**config.mk**
```make
export PLATFORM = asap7
export DESIGN_NAME = dpll_core_param
export DESIGN_NICKNAME = d
export VERILOG_FILES = /design/src/rtl/dpll_pkg.sv /design/src/rtl/dpll_kcounter.sv /design/src/rtl/dpll_core_param.sv
export SDC_FILE = /design/constraint.sdc
export NUM_CORES = 1
export LEC_CHECK = 0
export ABC_AREA = 1
export BUFFER_PORTS_ARGS = -buffer_cell BUFx2_ASAP7_75t_R
export CORE_MARGIN = 2.5
export CORE_UTILIZATION = 44
export CORNER = TC
export DETAILED_ROUTE_END_ITERATION = 16
export PLACE_DENSITY = 0.65
export SYNTH_ARGS = -nofsm -noshare
export SYNTH_HDL_FRONTEND = slang
export SYNTH_HIERARCHICAL = 1
export SYNTH_MINIMUM_KEEP_SIZE = 0
export SYNTH_SLANG_ARGS = --single-unit
```
**constraint.sdc**
```tcl
# times in ps, capacitances in fF
create_clock -name baseClockInput -period 580 [get_ports baseClockInput]
set_input_delay 116 -clock baseClockInput [delete_from_list [all_inputs] [get_ports baseClockInput]]
set_output_delay 116 -clock baseClockInput [all_outputs]
set_load 2 [all_outputs]
```
**src/rtl/dpll_pkg.sv**
```systemverilog
// Shared definitions for the parametrised DPLL core: phase-detector modes
// and the clamp that maps kSel onto the usable K-counter exponent range.
package dpll_pkg;

    typedef enum logic {
        PD_XOR = 1'b0,
        PD_JK  = 1'b1
    } pd_mode_t;

    localparam int unsigned K_MIN = 2;

    function automatic logic [4:0] k_eff(input logic [4:0] ksel, input int unsigned kmax);
        if (32'(ksel) < K_MIN) return 5'(K_MIN);
        if (32'(ksel) > kmax)  return 5'(kmax);
        return ksel;
    endfunction

endpackage

```
**src/rtl/dpll_kcounter.sv**
```systemverilog
// K-counter loop filter: up/down counter of modulus 2^keff that reloads its
// midpoint on wrap, after reset and whenever the effective modulus changes.
module dpll_kcounter #(
    parameter int unsigned K_WIDTH = 20
) (
    input  logic               clk,
    input  logic               rst_n,
    input  logic               i_up,
    input  logic [4:0]         i_keff,
    output logic [K_WIDTH-1:0] o_count,
    output logic               o_carry,
    output logic               o_borrow
);

    logic [K_WIDTH-1:0] r_count;
    logic [K_WIDTH-1:0] w_mid;
    logic [K_WIDTH-1:0] w_max;
    logic [4:0]         r_keff;
    logic               r_reload;
    logic               r_carry;
    logic               r_borrow;

    // At keff == K_WIDTH the shifted midpoint overflows to 0, so max becomes all ones.
    always_comb begin
        w_mid = K_WIDTH'(1) << (i_keff - 5'd1);
        w_max = (w_mid << 1) - K_WIDTH'(1);
    end

    always_ff @(posedge clk or negedge rst_n) begin
        if (!rst_n) begin
            r_count  <= '0;
            r_keff   <= '0;
            r_reload <= 1'b1;
            r_carry  <= 1'b0;
            r_borrow <= 1'b0;
        end else begin
            r_keff   <= i_keff;
            r_carry  <= 1'b0;
            r_borrow <= 1'b0;
            if (r_reload || (i_keff != r_keff)) begin
                r_count  <= w_mid;
                r_reload <= 1'b0;
            end else if (i_up) begin
                if (r_count == w_max) begin
                    r_count <= w_mid;
                    r_carry <= 1'b1;
                end else begin
                    r_count <= r_count + K_WIDTH'(1);
                end
            end else begin
                if (r_count == '0) begin
                    r_count  <= w_mid;
                    r_borrow <= 1'b1;
                end else begin
                    r_count <= r_count - K_WIDTH'(1);
                end
            end
        end
    end

    assign o_count  = r_count & w_max;
    assign o_carry  = r_carry;
    assign o_borrow = r_borrow;

endmodule

```
**src/rtl/dpll_core_param.sv**
```systemverilog
// All-digital PLL core: synchroniser, XOR/JK phase detector, K-counter filter,
// increment/decrement DCO, divide-by-N feedback and a quiet-period lock detector.
module dpll_core_param
    import dpll_pkg::*;
#(
    parameter int unsigned K_WIDTH     = 20,
    parameter int unsigned DIV_N       = 8,
    parameter int unsigned LOCK_CNT    = 16,
    parameter int unsigned LOCK_TOL    = 1,
    parameter int unsigned SYNC_STAGES = 2
) (
    input  logic               baseClockInput,
    input  logic               reset,
    input  logic               oscInput,
    input  logic               pdMode,
    input  logic [4:0]         kSel,
    output logic               dpdOut,
    output logic               dlfCarry,
    output logic               dlfBorrow,
    output logic               inc,
    output logic               dec,
    output logic               DCOout,
    output logic               dpllOutput,
    output logic               locked,
    output logic [K_WIDTH-1:0] counter
);

    localparam int unsigned HALF_N = DIV_N / 2;
    localparam int unsigned DIV_W  = (HALF_N > 1) ? $clog2(HALF_N) : 1;
    localparam int unsigned LCK_W  = $clog2(LOCK_CNT + 1);

    logic [SYNC_STAGES-1:0] r_sync;
    logic                   r_refPrev;
    logic                   r_fbPrev;
    logic                   r_dpd;
    logic                   r_inc;
    logic                   r_dec;
    logic [1:0]             r_idCnt;
    logic                   r_dcoPrev;
    logic [DIV_W-1:0]       r_div;
    logic                   r_dpll;
    logic [1:0]             r_corr;
    logic [LCK_W-1:0]       r_quiet;
    logic                   r_locked;

    logic       w_refS;
    logic       w_refRise;
    logic       w_fbRise;
    logic       w_dcoRise;
    logic       w_carry;
    logic       w_borrow;
    logic       w_corr;
    logic [4:0] w_keff;

    assign w_keff    = k_eff(kSel, K_WIDTH);
    assign w_refS    = r_sync[SYNC_STAGES-1];
    assign w_refRise = w_refS & ~r_refPrev;
    assign w_fbRise  = r_dpll & ~r_fbPrev;
    assign w_dcoRise = r_idCnt[1] & ~r_dcoPrev;
    assign w_corr    = w_carry | w_borrow;

    dpll_kcounter #(.K_WIDTH(K_WIDTH)) u_kcounter (
        .clk      (baseClockInput),
        .rst_n    (reset),
        .i_up     (r_dpd),
        .i_keff   (w_keff),
        .o_count  (counter),
        .o_carry  (w_carry),
        .o_borrow (w_borrow)
    );

    always_ff @(posedge baseClockInput or negedge reset) begin
        if (!reset) begin
            r_sync    <= '0;
            r_refPrev <= 1'b0;
            r_fbPrev  <= 1'b0;
            r_dpd     <= 1'b0;
            r_inc     <= 1'b0;
            r_dec     <= 1'b0;
            r_idCnt   <= '0;
            r_dcoPrev <= 1'b0;
            r_div     <= '0;
            r_dpll    <= 1'b0;
            r_corr    <= '0;
            r_quiet   <= '0;
            r_locked  <= 1'b0;
        end else begin
            r_sync    <= {r_sync[SYNC_STAGES-2:0], oscInput};
            r_refPrev <= w_refS;
            r_fbPrev  <= r_dpll;

            if (pd_mode_t'(pdMode) == PD_JK) begin
                if (w_refRise)     r_dpd <= 1'b1;
                else if (w_fbRise) r_dpd <= 1'b0;
            end else begin
                r_dpd <= w_refS ^ r_dpll;
            end

            r_inc   <= w_carry;
            r_dec   <= w_borrow;
            r_idCnt <= r_idCnt + (r_dec ? 2'd0 : (r_inc ? 2'd2 : 2'd1));

            r_dcoPrev <= r_idCnt[1];
            if (w_dcoRise) begin
                if (32'(r_div) == HALF_N - 1) begin
                    r_div  <= '0;
                    r_dpll <= ~r_dpll;
                end else begin
                    r_div <= r_div + DIV_W'(1);
                end
            end

            // A correction landing on the refRise cycle opens the next period's tally.
            if (w_refRise) begin
                r_corr <= w_corr ? 2'd1 : 2'd0;
                if (32'(r_corr) <= LOCK_TOL) begin
                    if (32'(r_quiet) != LOCK_CNT) r_quiet <= r_quiet + LCK_W'(1);
                    r_locked <= (32'(r_quiet) + 1 >= LOCK_CNT);
                end else begin
                    r_quiet  <= '0;
                    r_locked <= 1'b0;
                end
            end else if (w_corr && (r_corr != 2'd3)) begin
                r_corr <= r_corr + 2'd1;
            end
        end
    end

    assign dpdOut     = r_dpd;
    assign dlfCarry   = w_carry;
    assign dlfBorrow  = w_borrow;
    assign inc        = r_inc;
    assign dec        = r_dec;
    assign DCOout     = r_idCnt[1];
    assign dpllOutput = r_dpll;
    assign locked     = r_locked;

endmodule
```
Yosys cells after proc, flatten, opt, wreduce, memory -nomap -nowiden. Index checks and enable logic that the tools add are counted.

Reductions and logical operators: 6. $lt $le $gt $ge: 4. Equality and inequality tests: 7. Mux-type cells: 29. Divide/modulo/power cells: 0. Bitwise logic cells: 10. Add/subtract/negate cells: 9. Multiply operators: 0. Shifts and indexed selects: 1.

Operators with widths (count): $mux 20 (4); $sub 20x1->20 const B (2); $mux 5 (6); $add 20x1->20 const B (1); $and 20x20->20 (1); $eq 20x20->1 (1); $logic_not 20->1 (1); $shl 1x5->20 const A (1); $mux 1 (14); $mux 2 (5); $add 5x1->6 const B (1); $ge 6x5->1 const B (1); $add 5x1->5 const B (1); $gt 5x5->1 const B (1); $lt 5x2->1 const B (1); $ne 5x5->1 (1); $ne 5x5->1 const B (1); $sub 5x1->5 const B (1); $add 2x1->2 const B (2); $not 1->1 (4); $reduce_and 2->1 (2); $and 1x1->1 (3); $ne 3x1->1 const B (1); $add 2x2->2 (1); 9 further kinds (9).

Output and inout port bits: 28. Memory bits (writable): 0. Input port bits: 9. Word-level logic and storage cells: 84. Register bits: 49. Bits in read-only memories: 0. Bits in latches: 0. Memories kept: 0.

Depth between registers and ports, before layout. Gate-level depths: netlist (run 1).

Depth in word-level cells: 12. Depth in mapped cells: 20. Depth with buffers taken out: 19.

Cells and area by module. Netlist (run 1), hierarchy kept.

Modules (own cells, without submodules): dpll_kcounter (area an instance 55.827 um^2, seq. area each 10.614 um^2, cells an instance 467, instances 1); dpll_core_param (area an instance 17.102 um^2, seq. area each 7.961 um^2, cells an instance 115, instances 1).

Worst setup path before layout (run 1). OpenSTA, ideal clock, no wires.

Path type: input -> register. From: in kSel[3]. To: reg u_kcounter.r_count[10]. Required time: 556.7 ps. Path buffers: 2. Library setup time: 23.3 ps. Arrival: 561.2 ps. Slack: -4.6 ps. Cell stages on the path: 19. Path through: INVx1 AND4x1 NOR2x1 NOR2x1 BUFx6f INVx3 NOR2x2 AND4x2 INVx2 NAND3x2 NOR2x1 XOR2x2 NOR2x1 NAND2x2 NOR2x2 NAND2x2 BUFx6f AOI21x1 AOI21x1.

Cells in the longest elaborated chain, start to end: 12. Elaborated cells between the ends (all ways): 18. Classes of those cells: 2 x add/sub; 2 x order compare; 2 x eq/ne; 1 x shift; 10 x mux; 1 x reduce/logical.

Ends and longest elaborated chain: start: declaration (line dpll_core_param.sv:16) `input logic [4:0] kSel,`; $gt 5x5->1 (line dpll_pkg.sv:14) `if (32'(ksel) > kmax) return 5'(kmax);`; $mux 1 (2 in a row) (line dpll_pkg.sv:14); $mux 5 (line dpll_pkg.sv:15) `return ksel;`; $mux 5 (*) (line dpll_pkg.sv:14); net w_keff[1] (line dpll_core_param.sv:53) `logic [4:0] w_keff;`; $sub 5x1->5 (line dpll_kcounter.sv:25) `w_mid = K_WIDTH'(1) << (i_keff - 5'd1);`; $shl 1x5->20 (line dpll_kcounter.sv:25); $sub 20x1->20 (line dpll_kcounter.sv:26) `w_max = (w_mid << 1) - K_WIDTH'(1);`; $eq 20x20->1 (line dpll_kcounter.sv:44) `if (r_count == w_max) begin`; $mux 20 (line dpll_kcounter.sv:44); $mux 20 (line dpll_kcounter.sv:43) `end else if (i_up) begin`; $mux 20 (*) (line dpll_kcounter.sv:40) `if (r_reload || (i_keff != r_keff)) begin`; end signal: assignment (line dpll_kcounter.sv:41) `r_count <= w_mid;`; end signal: assignment (line dpll_kcounter.sv:45) `r_count <= w_mid;`; end signal: assignment (line dpll_kcounter.sv:48) `r_count <= r_count + K_WIDTH'(1);`; end: declaration (line dpll_kcounter.sv:15) `logic [K_WIDTH-1:0] r_count;`.

The timed path passes the listed nets; every way through them passes the cells marked *. The select of a mux whose other input is x is not followed. A chain may end at the register's enable or synchronous reset.

Worst setup path after layout (run 1).
From: in kSel[4]. To: out counter[11].

Cells in the longest elaborated chain, start to end: 9. Elaborated cells between the ends (all ways): 12. Classes of those cells: 2 x add/sub; 2 x order compare; 1 x shift; 6 x mux; 1 x bitwise.

Ends and longest elaborated chain: $gt 5x5->1 (line dpll_pkg.sv:14); $mux 1 (2 in a row) (line dpll_pkg.sv:14); $mux 5 (line dpll_pkg.sv:15); $mux 5 (*) (line dpll_pkg.sv:14); net w_keff[1] (line dpll_core_param.sv:53); $sub 5x1->5 (*) (line dpll_kcounter.sv:25); $shl 1x5->20 (*) (line dpll_kcounter.sv:25); $sub 20x1->20 (*) (line dpll_kcounter.sv:26); $and 20x20->20 (*) (line dpll_kcounter.sv:61) `assign o_count = r_count & w_max;`; end: declaration (line dpll_core_param.sv:25) `output logic [K_WIDTH-1:0] counter`.

Marks and branches as above.

==> metrics.txt, run 1 <==
fillers=864; Synth async-reset ratio=100%; synthesized flop and latch total=49; post-CTS setup buffer count=0; CTS H-Tree Depth=2; Data required, critical path=464 ps; worst min path class=register to register; die span in y=17.9 um; Syn Inst Count=582; Remaining DRCs=0; pre-CTS setup slack=-0.185 ps; Critical Path Sink Type=primary output; GR Util All Layers=6.02%; Final WS setup=40.5 ps; first-pass GRT wire length=2.51 mm; placed inst area=80.4 sq um; Final TNS setup=0 ps; die area=319 sq um; Syn. warnings=33; reg-to-reg startpoint=u_kcounter/r_count[0]$_DFF_PN0_; worst hold-check slack=45.7 ps; CTS tree=built; Clock Tree Buf Depth=2; initial DRC count=92; Endpoint, Worst Hold=r_sync[1]$_DFF_PN0_; Post-DRT Antenna Nets=0; synth unique cells=41; Worst Setup Path Type=input port to primary output; clock skew=6.29 ps; R2R cell count=12; CTS root buf=BUFx4; fin util=51.1%; total power=368 uW; num rows=46; largest net degree at the start of global routing=50; IO Pins=37; Layout area overhead=11.5%; nets=680; P_leak=62.0 nW; Starting Density=45.9%; Slew Viols, Final=0; Fmax=1.85 GHz; Pre-Repair DR Iteration Count=4; CTS buffer count=5; port bufs=36; GR Overflow Total=0; worst reg2reg endpoint=u_kcounter/r_count[13]$_DFF_PN0_; Final Setup Violations=0; clock sink count=49; hold depth=1; DR vias/cell=6.85; placed cell count=756; max_cap viols=0; worst vdd ir=1.54 mV; WL final=1.59 mm; mean area per synthesized cell=0.125 sq um; Hold Startpoint=r_sync[0]$_DFF_PN0_; Max FO, Critical Path=11; total number of vias=5231; CP startpoint kind=input port; Rel. slew slack=26.1%; ys flop type=DFFASRHQNx1; R2R Setup Slk=59 ps; Mapped Area=72.9 sq um; # diodes=0; final worst-path cycle share=93.0%; pwr dens=4520 nW/um^2; Final Cell Area=81.3 sq um; vias in the first global route=4808; RSZ-0062 raised after global routing=no; sequential-to-total area share from yosys stat=25.5%; drt wl/cell=2.08 um; cts hold-fix bufs=0; most frequent cells in the layout=INVx1, NOR2x1, AOI21x1, NAND2x1; Slew @ Worst Pin=237 ps; Core ar.=159 sq um; most common cell after layout, fill and taps aside=INVx1; clock slew at reported path FFs=31 ps; dpl hpwl=1.27 mm; ratio of cells with drive above 1 in the final layout=25.3%; Post-CTS Resized=0; Final Wtd Congestion=0.569; crit path DAT=424 ps; final hold viol count=0; Clock Latency Late Sink=63 ps; status=complete, no violations; final std cells w/o fill=764; final worst path period need=540 ps; DIE WIDTH=17.9 um
## logic make-up after synthesis
family                    count (synthesis)  synth area share (%)
and+or+nand+nor                         238                  34.7
AOI/OAI and AO/OA                       129                  20.7
buffers and inverters                   120                  9.52
DFF                                      49                  25.5
xor gates and xnor gates                 43                  9.48
other                                     3                 0.180
## worst max path at each step
stage          slack [ps]     from                               end
2_1_floorplan           3  kSel[3]  u_kcounter/r_count[10]$_DFF_PN0_
3_3_place_gp            5  kSel[4]   u_kcounter/r_count[9]$_DFF_PN0_
3_5_place_dp         -0.2  kSel[4]  u_kcounter/r_count[13]$_DFF_PN0_
4_1_cts                39  kSel[4]                       counter[12]
5_1_grt                26  kSel[4]                       counter[12]
6_report               40  kSel[4]                       counter[11]
## area by class of cell
class                      instances  area, sq um  area share [%]
inverter                          89         4.13            5.08
clock inverter                     2        0.219           0.269
tie                               50         2.19            2.69
sequential                        49         18.6            22.8
tap                               92         2.68            3.30
timing repair buffer              66         5.54            6.81
multi-input combinational        410         47.3            58.2
clock buffer                       6        0.685           0.843
## state kept, by name, indices dropped and copies added (netlist names)
signal	flops
r_dcoPrev	1
r_fbPrev	1
u_kcounter/r_reload	1
r_refPrev	1
dpdOut	1
r_corr	2
u_kcounter/r_count	20
u_kcounter/o_borrow	1
locked	1
r_div	2
r_idCnt	2
r_sync	2
r_quiet	5
dpllOutput	1
u_kcounter/r_keff	5
u_kcounter/o_carry	1
inc	1
dec	1
## critical path, stage by stage
cell and delay, ps:
BUFx2 20, INVx2 13, AND4x1 41, NOR2x1 18, NOR2x1 18, BUFx6f 26
INVx4 13, NOR2x2 16, AND4x2 41, INVx3 14, NAND3x2 16, BUFx6f 25
NOR3x2 13, BUFx2 28
## layer usage
| metal | GRT usage [%] | wire (um) |
|---|---|---|
| M5 | 1.15 | 36 |
| M4 | 1.50 | 132 |
| M6 | 0 | 0 |
| M7 | 0 | 0 |
| M3 | 12.8 | 829 |
| M2 | 13.4 | 593 |
## synthesized netlist by cell type (3+ instances only)
library cell,count,area [sq um]
INVx1,80,3.50
NOR2x1,67,5.86
AOI21x1,58,6.77
NAND2x1,57,4.99
DFFASRHQNx1,49,18.6
XOR2x2,42,6.74
OAI21x1,31,3.62
NOR3x1,21,3.37
AND3x1,19,1.66
BUFx2,19,1.39
NAND3x1,18,2.89
AND2x2,15,1.31
AOI22x1,12,1.75
AO21x1,11,0.962
OA21x2,9,0.919
OR3x1,9,0.787
AND4x1,6,0.612
BUFx3,6,0.525
INVx2,6,0.350
AND5x1,5,0.583
NAND2x2,5,0.729
NOR2x2,5,0.729
BUFx6f,4,0.583
INVx3,3,0.219
OR4x1,3,0.306
## where the power goes
group	leakage (nW)	total (mW)	switching [mW]	internal (mW)
clock network	1.12	0.0614	0.0375	0.0239
logic	53.0	0.187	0.111	0.0759
registers	7.82	0.119	0.0217	0.0973
(Power assumes the default switching activity.)
==> run 2: changes to the inputs <==
- BUFFER_PORTS_ARGS: -buffer_cell BUFx2_ASAP7_75t_R -> unset
- DONT_BUFFER_PORTS: unset -> 1
- PLACE_DENSITY: 0.65 -> unset
==> metrics.txt, run 2 (synthesis results as in run 1) <==
status=complete, no violations; CTS root buf=BUFx4; clock skew=7.26 ps (+0.972 ps); Final Setup Violations=0 (unchanged); port bufs=0 (-100%); Final Wtd Congestion=0.566 (-0.67%); DIE WIDTH=17.9 um (unchanged); cell mode on critical path=BUFx3; final worst-path cycle share=93.2% (+0.23 points); worst hold-check slack=26.0 ps (-19.7 ps); DR vias/cell=7.09 (+3.5%); Slew Viols, Final=0 (unchanged); ratio of cells with drive above 1 in the final layout=20.2% (-5.1 points); nets=637 (-6.3%); CP startpoint kind=input port; max reg flops=20 (unchanged); Post-CTS Resized=0 (unchanged); first-pass GRT wire length=2.57 mm (+2.4%); crit-path max cell delay=47 ps (+6 ps); Data required, critical path=464 ps (about the same); RSZ-0062 raised after global routing=no; post-CTS setup buffer count=0 (unchanged); switching share of total power=47.4% (+1.0 points); Fmax=1.85 GHz (-0.24%); worst path bufs/invs=6 (-1); Rel. slew slack=53.1% (+27 points); fillers=887 (+2.7%); largest registers=u_kcounter/r_count: 20 flops, r_quiet: 5 flops, u_kcounter/r_keff: 5 flops; Remaining DRCs=0 (unchanged); internal power=185 uW (-6.3%); clock sink count=49 (unchanged); GR Overflow Total=0 (unchanged); Largest Register=u_kcounter/r_count; num rows=46 (unchanged); WL final=1.67 mm (+4.9%); reg-to-reg startpoint=u_kcounter/r_count[0]$_DFF_PN0_; die span in y=17.9 um (unchanged); die area=319 sq um (unchanged); placed cell count=713 (-5.7%); max_cap viols=0 (unchanged); final hold viol count=0 (unchanged); drt wl/cell=2.31 um (+11%); most frequent cells in the layout=INVx1, NOR2x1, AOI21x1, NAND2x1; WL M2=597 um (+0.67%); Pre-Repair DR Iteration Count=4 (unchanged); clock group share of total power=16.1% (-0.6 points); most common cell after layout, fill and taps aside=INVx1; clock slew at reported path FFs=36 ps (+4 ps); IO Pins=37 (unchanged); Max FO, Critical Path=12 (+1); Layout area overhead=6.54%; worst vdd ir=1.57 mV (+2.2%); final worst path period need=541 ps (+1.31 ps); M4 WL post-DR=158 um (+20%); Worst path slowest cell=AND4x2; Clock Latency Late Sink=65 ps (+2 ps); worst min path class=input port to asynchronous set/reset pin; crit-path leading delay family=simple AND/OR/NAND/NOR gates; dpl hpwl=1.29 mm (+1.6%); final std cells w/o fill=721 (-5.6%); pwr dens=4520 nW/um^2 (about the same); CTS tree=built; total net switching power=166 uW (-2.4%); vias in the first global route=4812 (+0.083%); largest net degree at the start of global routing=50 (unchanged); Critical Path Sink Type=primary output; routed length on M3=879 um (+6.0%); Core ar.=159 sq um (unchanged); P_leak=56.4 nW (-8.9%); pre-CTS setup slack=-4.30 ps (-4.11 ps); Starting Density=45.9% (unchanged); Slew @ Worst Pin=150 ps (-86.7 ps); total number of vias=5110 (-2.3%); CTS buffer count=5 (unchanged); Seq pwr share=33.8% (+1.4 points); cts hold-fix bufs=0 (unchanged); Worst Setup Path Type=input port to primary output; Final WS setup=39.2 ps (-1.31 ps); crit path DAT=425 ps (about the same); Critical path origin=kSel[4]; # diodes=0 (unchanged); initial DRC count=73 (-21%); Post-DRT Antenna Nets=0 (unchanged); GR Util All Layers=6.28% (+0.26 points); Combinational Power Share=50.1% (-0.8 points); CTS H-Tree Depth=2 (unchanged); worst-path cell chain=INVx2, AND4x1, NOR2x1, NOR2x1, BUFx3, INVx4, NOR2x2, AND4x2, INVx3, NAND3x2, BUFx3, NOR3x2, BUFx3; Clock Tree Buf Depth=2 (unchanged); fin util=48.9% (-2.3 points); Final TNS setup=0 ps (unchanged)
-- run 2: per-stage QoR --
stage                     area, sq um  power [mW]
final                            77.7       0.351
after global routing             77.7       0.366
after CTS                        77.7       0.353
after detailed placement         76.9       0.298
after global placement           76.9       0.296
after floorplan                  75.0       0.286
-- run 2: power groups by stage --
stage	Combinational, mW	Sequential [mW]	Clock (mW)
after global placement	0.175	0.121	0
after detailed placement	0.176	0.122	0
final	0.176	0.119	0.0565
after floorplan	0.174	0.112	0
after CTS	0.177	0.119	0.0572
after global routing	0.185	0.120	0.0604
-- run 2: worst paths after layout --
kind / cells after the start / slack (ps) / endpoint
worst max-delay path: 13 / 39 / counter[11]
worst min-delay path: 0 / 26 / u_kcounter/r_count[3]$_DFF_PN0_
worst max register to register: 12 / 59 / u_kcounter/r_count[11]$_DFF_PN0_
worst min register to register: 1 / 48 / r_sync[1]$_DFF_PN0_
max in group asynchronous: 0 / 526 / u_kcounter/r_reload$_DFFE_PN1P_
min in group baseClockInput: 0 / 34 / r_sync[0]$_DFF_PN0_
-- run 2: worst register-to-register path, delay by kind of cell, from the launching register on --
family | cells | stage delay (ps)
DFF | 1 | 86
and+or+nand+nor | 11 | 419
AOI/OAI and AO/OA | 1 | 15
-- run 2: layer usage --
metal / track usage (%) / vias to the layer above / share of wire (%)
M1: - / 1921 / -
M5: 1.20 / 0 / 2.0
M2: 13.1 / 2891 / 36
M7: 0 / - / 0
M4: 2.30 / 28 / 9.5
M6: 0 / 0 / 0
M3: 13.6 / 270 / 53
-- run 2: area by class of cell --
| cell class | instances | area, sq um | share of cell area (%) |
|---|---|---|---|
| repair buffers | 23 | 2.07 | 2.66 |
| well taps | 92 | 2.68 | 3.45 |
| flip-flops and latches | 49 | 18.6 | 23.9 |
| clock inverters | 3 | 0.262 | 0.338 |
| clock buffers | 5 | 0.510 | 0.657 |
| tie cells | 50 | 2.19 | 2.81 |
| multi-input cells | 410 | 47.3 | 60.9 |
| inverters | 89 | 4.13 | 5.31 |
==> run 3: changes to the inputs <==
- CORE_UTILIZATION: 44 -> 30
==> metrics.txt, run 3 (synthesis results as in run 1) <==
status=complete, no violations; Worst path slowest cell=AND4x2; Slew Viols, Final=0 (unchanged); vias in the first global route=4555 (-5.3%); Remaining DRCs=0 (unchanged); RSZ-0062 raised after global routing=no; DIE WIDTH=20.6 um (+15%); Largest Register=u_kcounter/r_count; final std cells w/o fill=746 (+3.5%); Clock Latency Late Sink=61 ps (-3 ps); M4 Use GR=1.28% (-1.0 points); routed length on M3=824 um (-6.3%); Final Wtd Congestion=0.600 (+6.1%); reg-to-reg startpoint=u_kcounter/r_count[1]$_DFF_PN0_; CTS root buf=BUFx4; port bufs=0 (unchanged); worst min path class=input port to asynchronous set/reset pin; worst hold-check slack=27.1 ps (+1.12 ps); Final TNS setup=0 ps (unchanged); worst vdd ir=2.52 mV (+61%); Worst Setup Path Type=input port to primary output; post-CTS setup buffer count=0 (unchanged); Clock Tree Buf Depth=2 (unchanged); first-pass GRT wire length=2.56 mm (-0.43%); # diodes=0 (unchanged); IO Pins=37 (unchanged); DR vias/cell=6.81 (-3.9%); Max FO, Critical Path=12 (unchanged); GR Overflow Total=0 (unchanged); dpl hpwl=1.34 mm (+3.3%); num rows=57 (+24%); Data required, critical path=464 ps (about the same); max_cap viols=0 (unchanged); fin util=32.8% (-16 points); WL M2=656 um (+9.9%); crit path DAT=424 ps (about the same); clock slew at reported path FFs=30 ps (-5 ps); worst path bufs/invs=6 (unchanged); CP startpoint kind=input port; final worst-path cycle share=93.0% (-0.23 points); largest registers=u_kcounter/r_count: 20 flops, r_quiet: 5 flops, u_kcounter/r_keff: 5 flops; most common cell after layout, fill and taps aside=INVx1; Layout area overhead=7.72%; max reg flops=20 (unchanged); Slew @ Worst Pin=155 ps (+4.83 ps); M3 Track Usage GR=9.53% (-4.1 points); placed cell count=739 (+3.6%); clock skew=5.12 ps (-2.14 ps); clock sink count=49 (unchanged); cell mode on critical path=BUFx3; pwr dens=4450 nW/um^2 (-1.5%); GR Util M2=10.6% (-2.5 points); final worst path period need=540 ps (-1.32 ps); Final Setup Violations=0 (unchanged); die area=424 sq um (+33%); crit-path leading delay family=simple AND/OR/NAND/NOR gates; initial DRC count=138 (+89%); WL final=1.68 mm (+0.36%); Core ar.=239 sq um (+51%); worst-path cell chain=INVx2, AND4x1, NOR2x1, NOR2x1, BUFx3, INVx4, NOR2x2, AND4x2, INVx3, NAND3x2, BUFx3, NOR3x2, BUFx3; P_leak=56.7 nW (+0.41%); die span in y=20.6 um (+15%); drt wl/cell=2.25 um (-3.0%); M4 WL post-DR=125 um (-21%); final hold viol count=0 (unchanged); CTS buffer count=5 (unchanged); worst reg2reg endpoint=u_kcounter/r_count[8]$_DFF_PN0_; Most Crowded Layer GR=M2; Rel. slew slack=51.6% (-1.5 points); CTS tree=built; total number of vias=5082 (-0.55%); total power=350 uW (-0.38%); largest net degree at the start of global routing=50 (unchanged); R2R Setup Slk=52 ps (-7 ps); CTS H-Tree Depth=2 (unchanged); ratio of cells with drive above 1 in the final layout=20.6% (+0.38 points); R2R cell count=12 (unchanged); cts hold-fix bufs=0 (unchanged); Post-DRT Antenna Nets=0 (unchanged); Starting Density=30.5% (-15 points); nets=641 (+0.63%); Pre-Repair DR Iteration Count=4 (unchanged); Post-CTS Resized=0 (unchanged); Critical Path Sink Type=primary output; Fmax=1.85 GHz (+0.25%); most frequent cells in the layout=INVx1, NOR2x1, AOI21x1, NAND2x1; GR Util All Layers=4.72% (-1.6 points); crit-path max cell delay=47 ps (about the same)
-- run 3: cell types whose count changed in the layout (fill, tap and decap cells not counted), sizes merged --
cell  delta
INV      -1
BUF      +4
-- run 3: how the worst max path moves through the flow --
stage / startpoint / endpoint / cells past startpoint / slack, ps
5_1_grt: u_kcounter/r_count[0]$_DFF_PN0_ / u_kcounter/r_count[13]$_DFF_PN0_ / 12 / 28
3_5_place_dp: kSel[4] / u_kcounter/r_count[8]$_DFF_PN0_ / 18 / -10
4_1_cts: kSel[4] / counter[11] / 13 / 43
6_report: kSel[4] / counter[11] / 13 / 40
3_3_place_gp: kSel[4] / u_kcounter/r_count[2]$_DFF_PN0_ / 18 / -9
2_1_floorplan: kSel[3] / u_kcounter/r_count[10]$_DFF_PN0_ / 19 / 3
-- run 3: metal layers --
layer  vias up  part of all wire [%]
M2        2860                    39
M7           -                     0
M5           2                   4.1
M4          44                   7.5
M3         248                    49
M1        1928                     -
M6           0                     0
-- run 3: per-stage QoR --
| stage | setup WS, ps | cell area (sq um) |
|---|---|---|
| after global placement | -8.75 | 77.9 |
| after global routing | 27.7 | 78.6 |
| after CTS | 42.9 | 78.6 |
| after detailed placement | -9.95 | 77.9 |
| final | 40.5 | 78.6 |
| after floorplan | 2.93 | 75.0 |
-- run 3: power by group --
part | switching [mW] | internal, mW | total [mW]
Clock | 0.0362 | 0.0178 | 0.0540
Sequential | 0.0208 | 0.0973 | 0.118
Combinational | 0.107 | 0.0705 | 0.178
Total | 0.164 | 0.186 | 0.350
-- run 3: layout make-up --
cell class                 instances  area [sq um]
fill                            1189           161
multi-input combinational        410          47.3
sequential                        49          18.6
inverter                          89          4.13
tap                              114          3.32
timing repair buffer              27          2.36
tie                               50          2.19
clock buffer                       5         0.510
clock inverter                     2         0.190
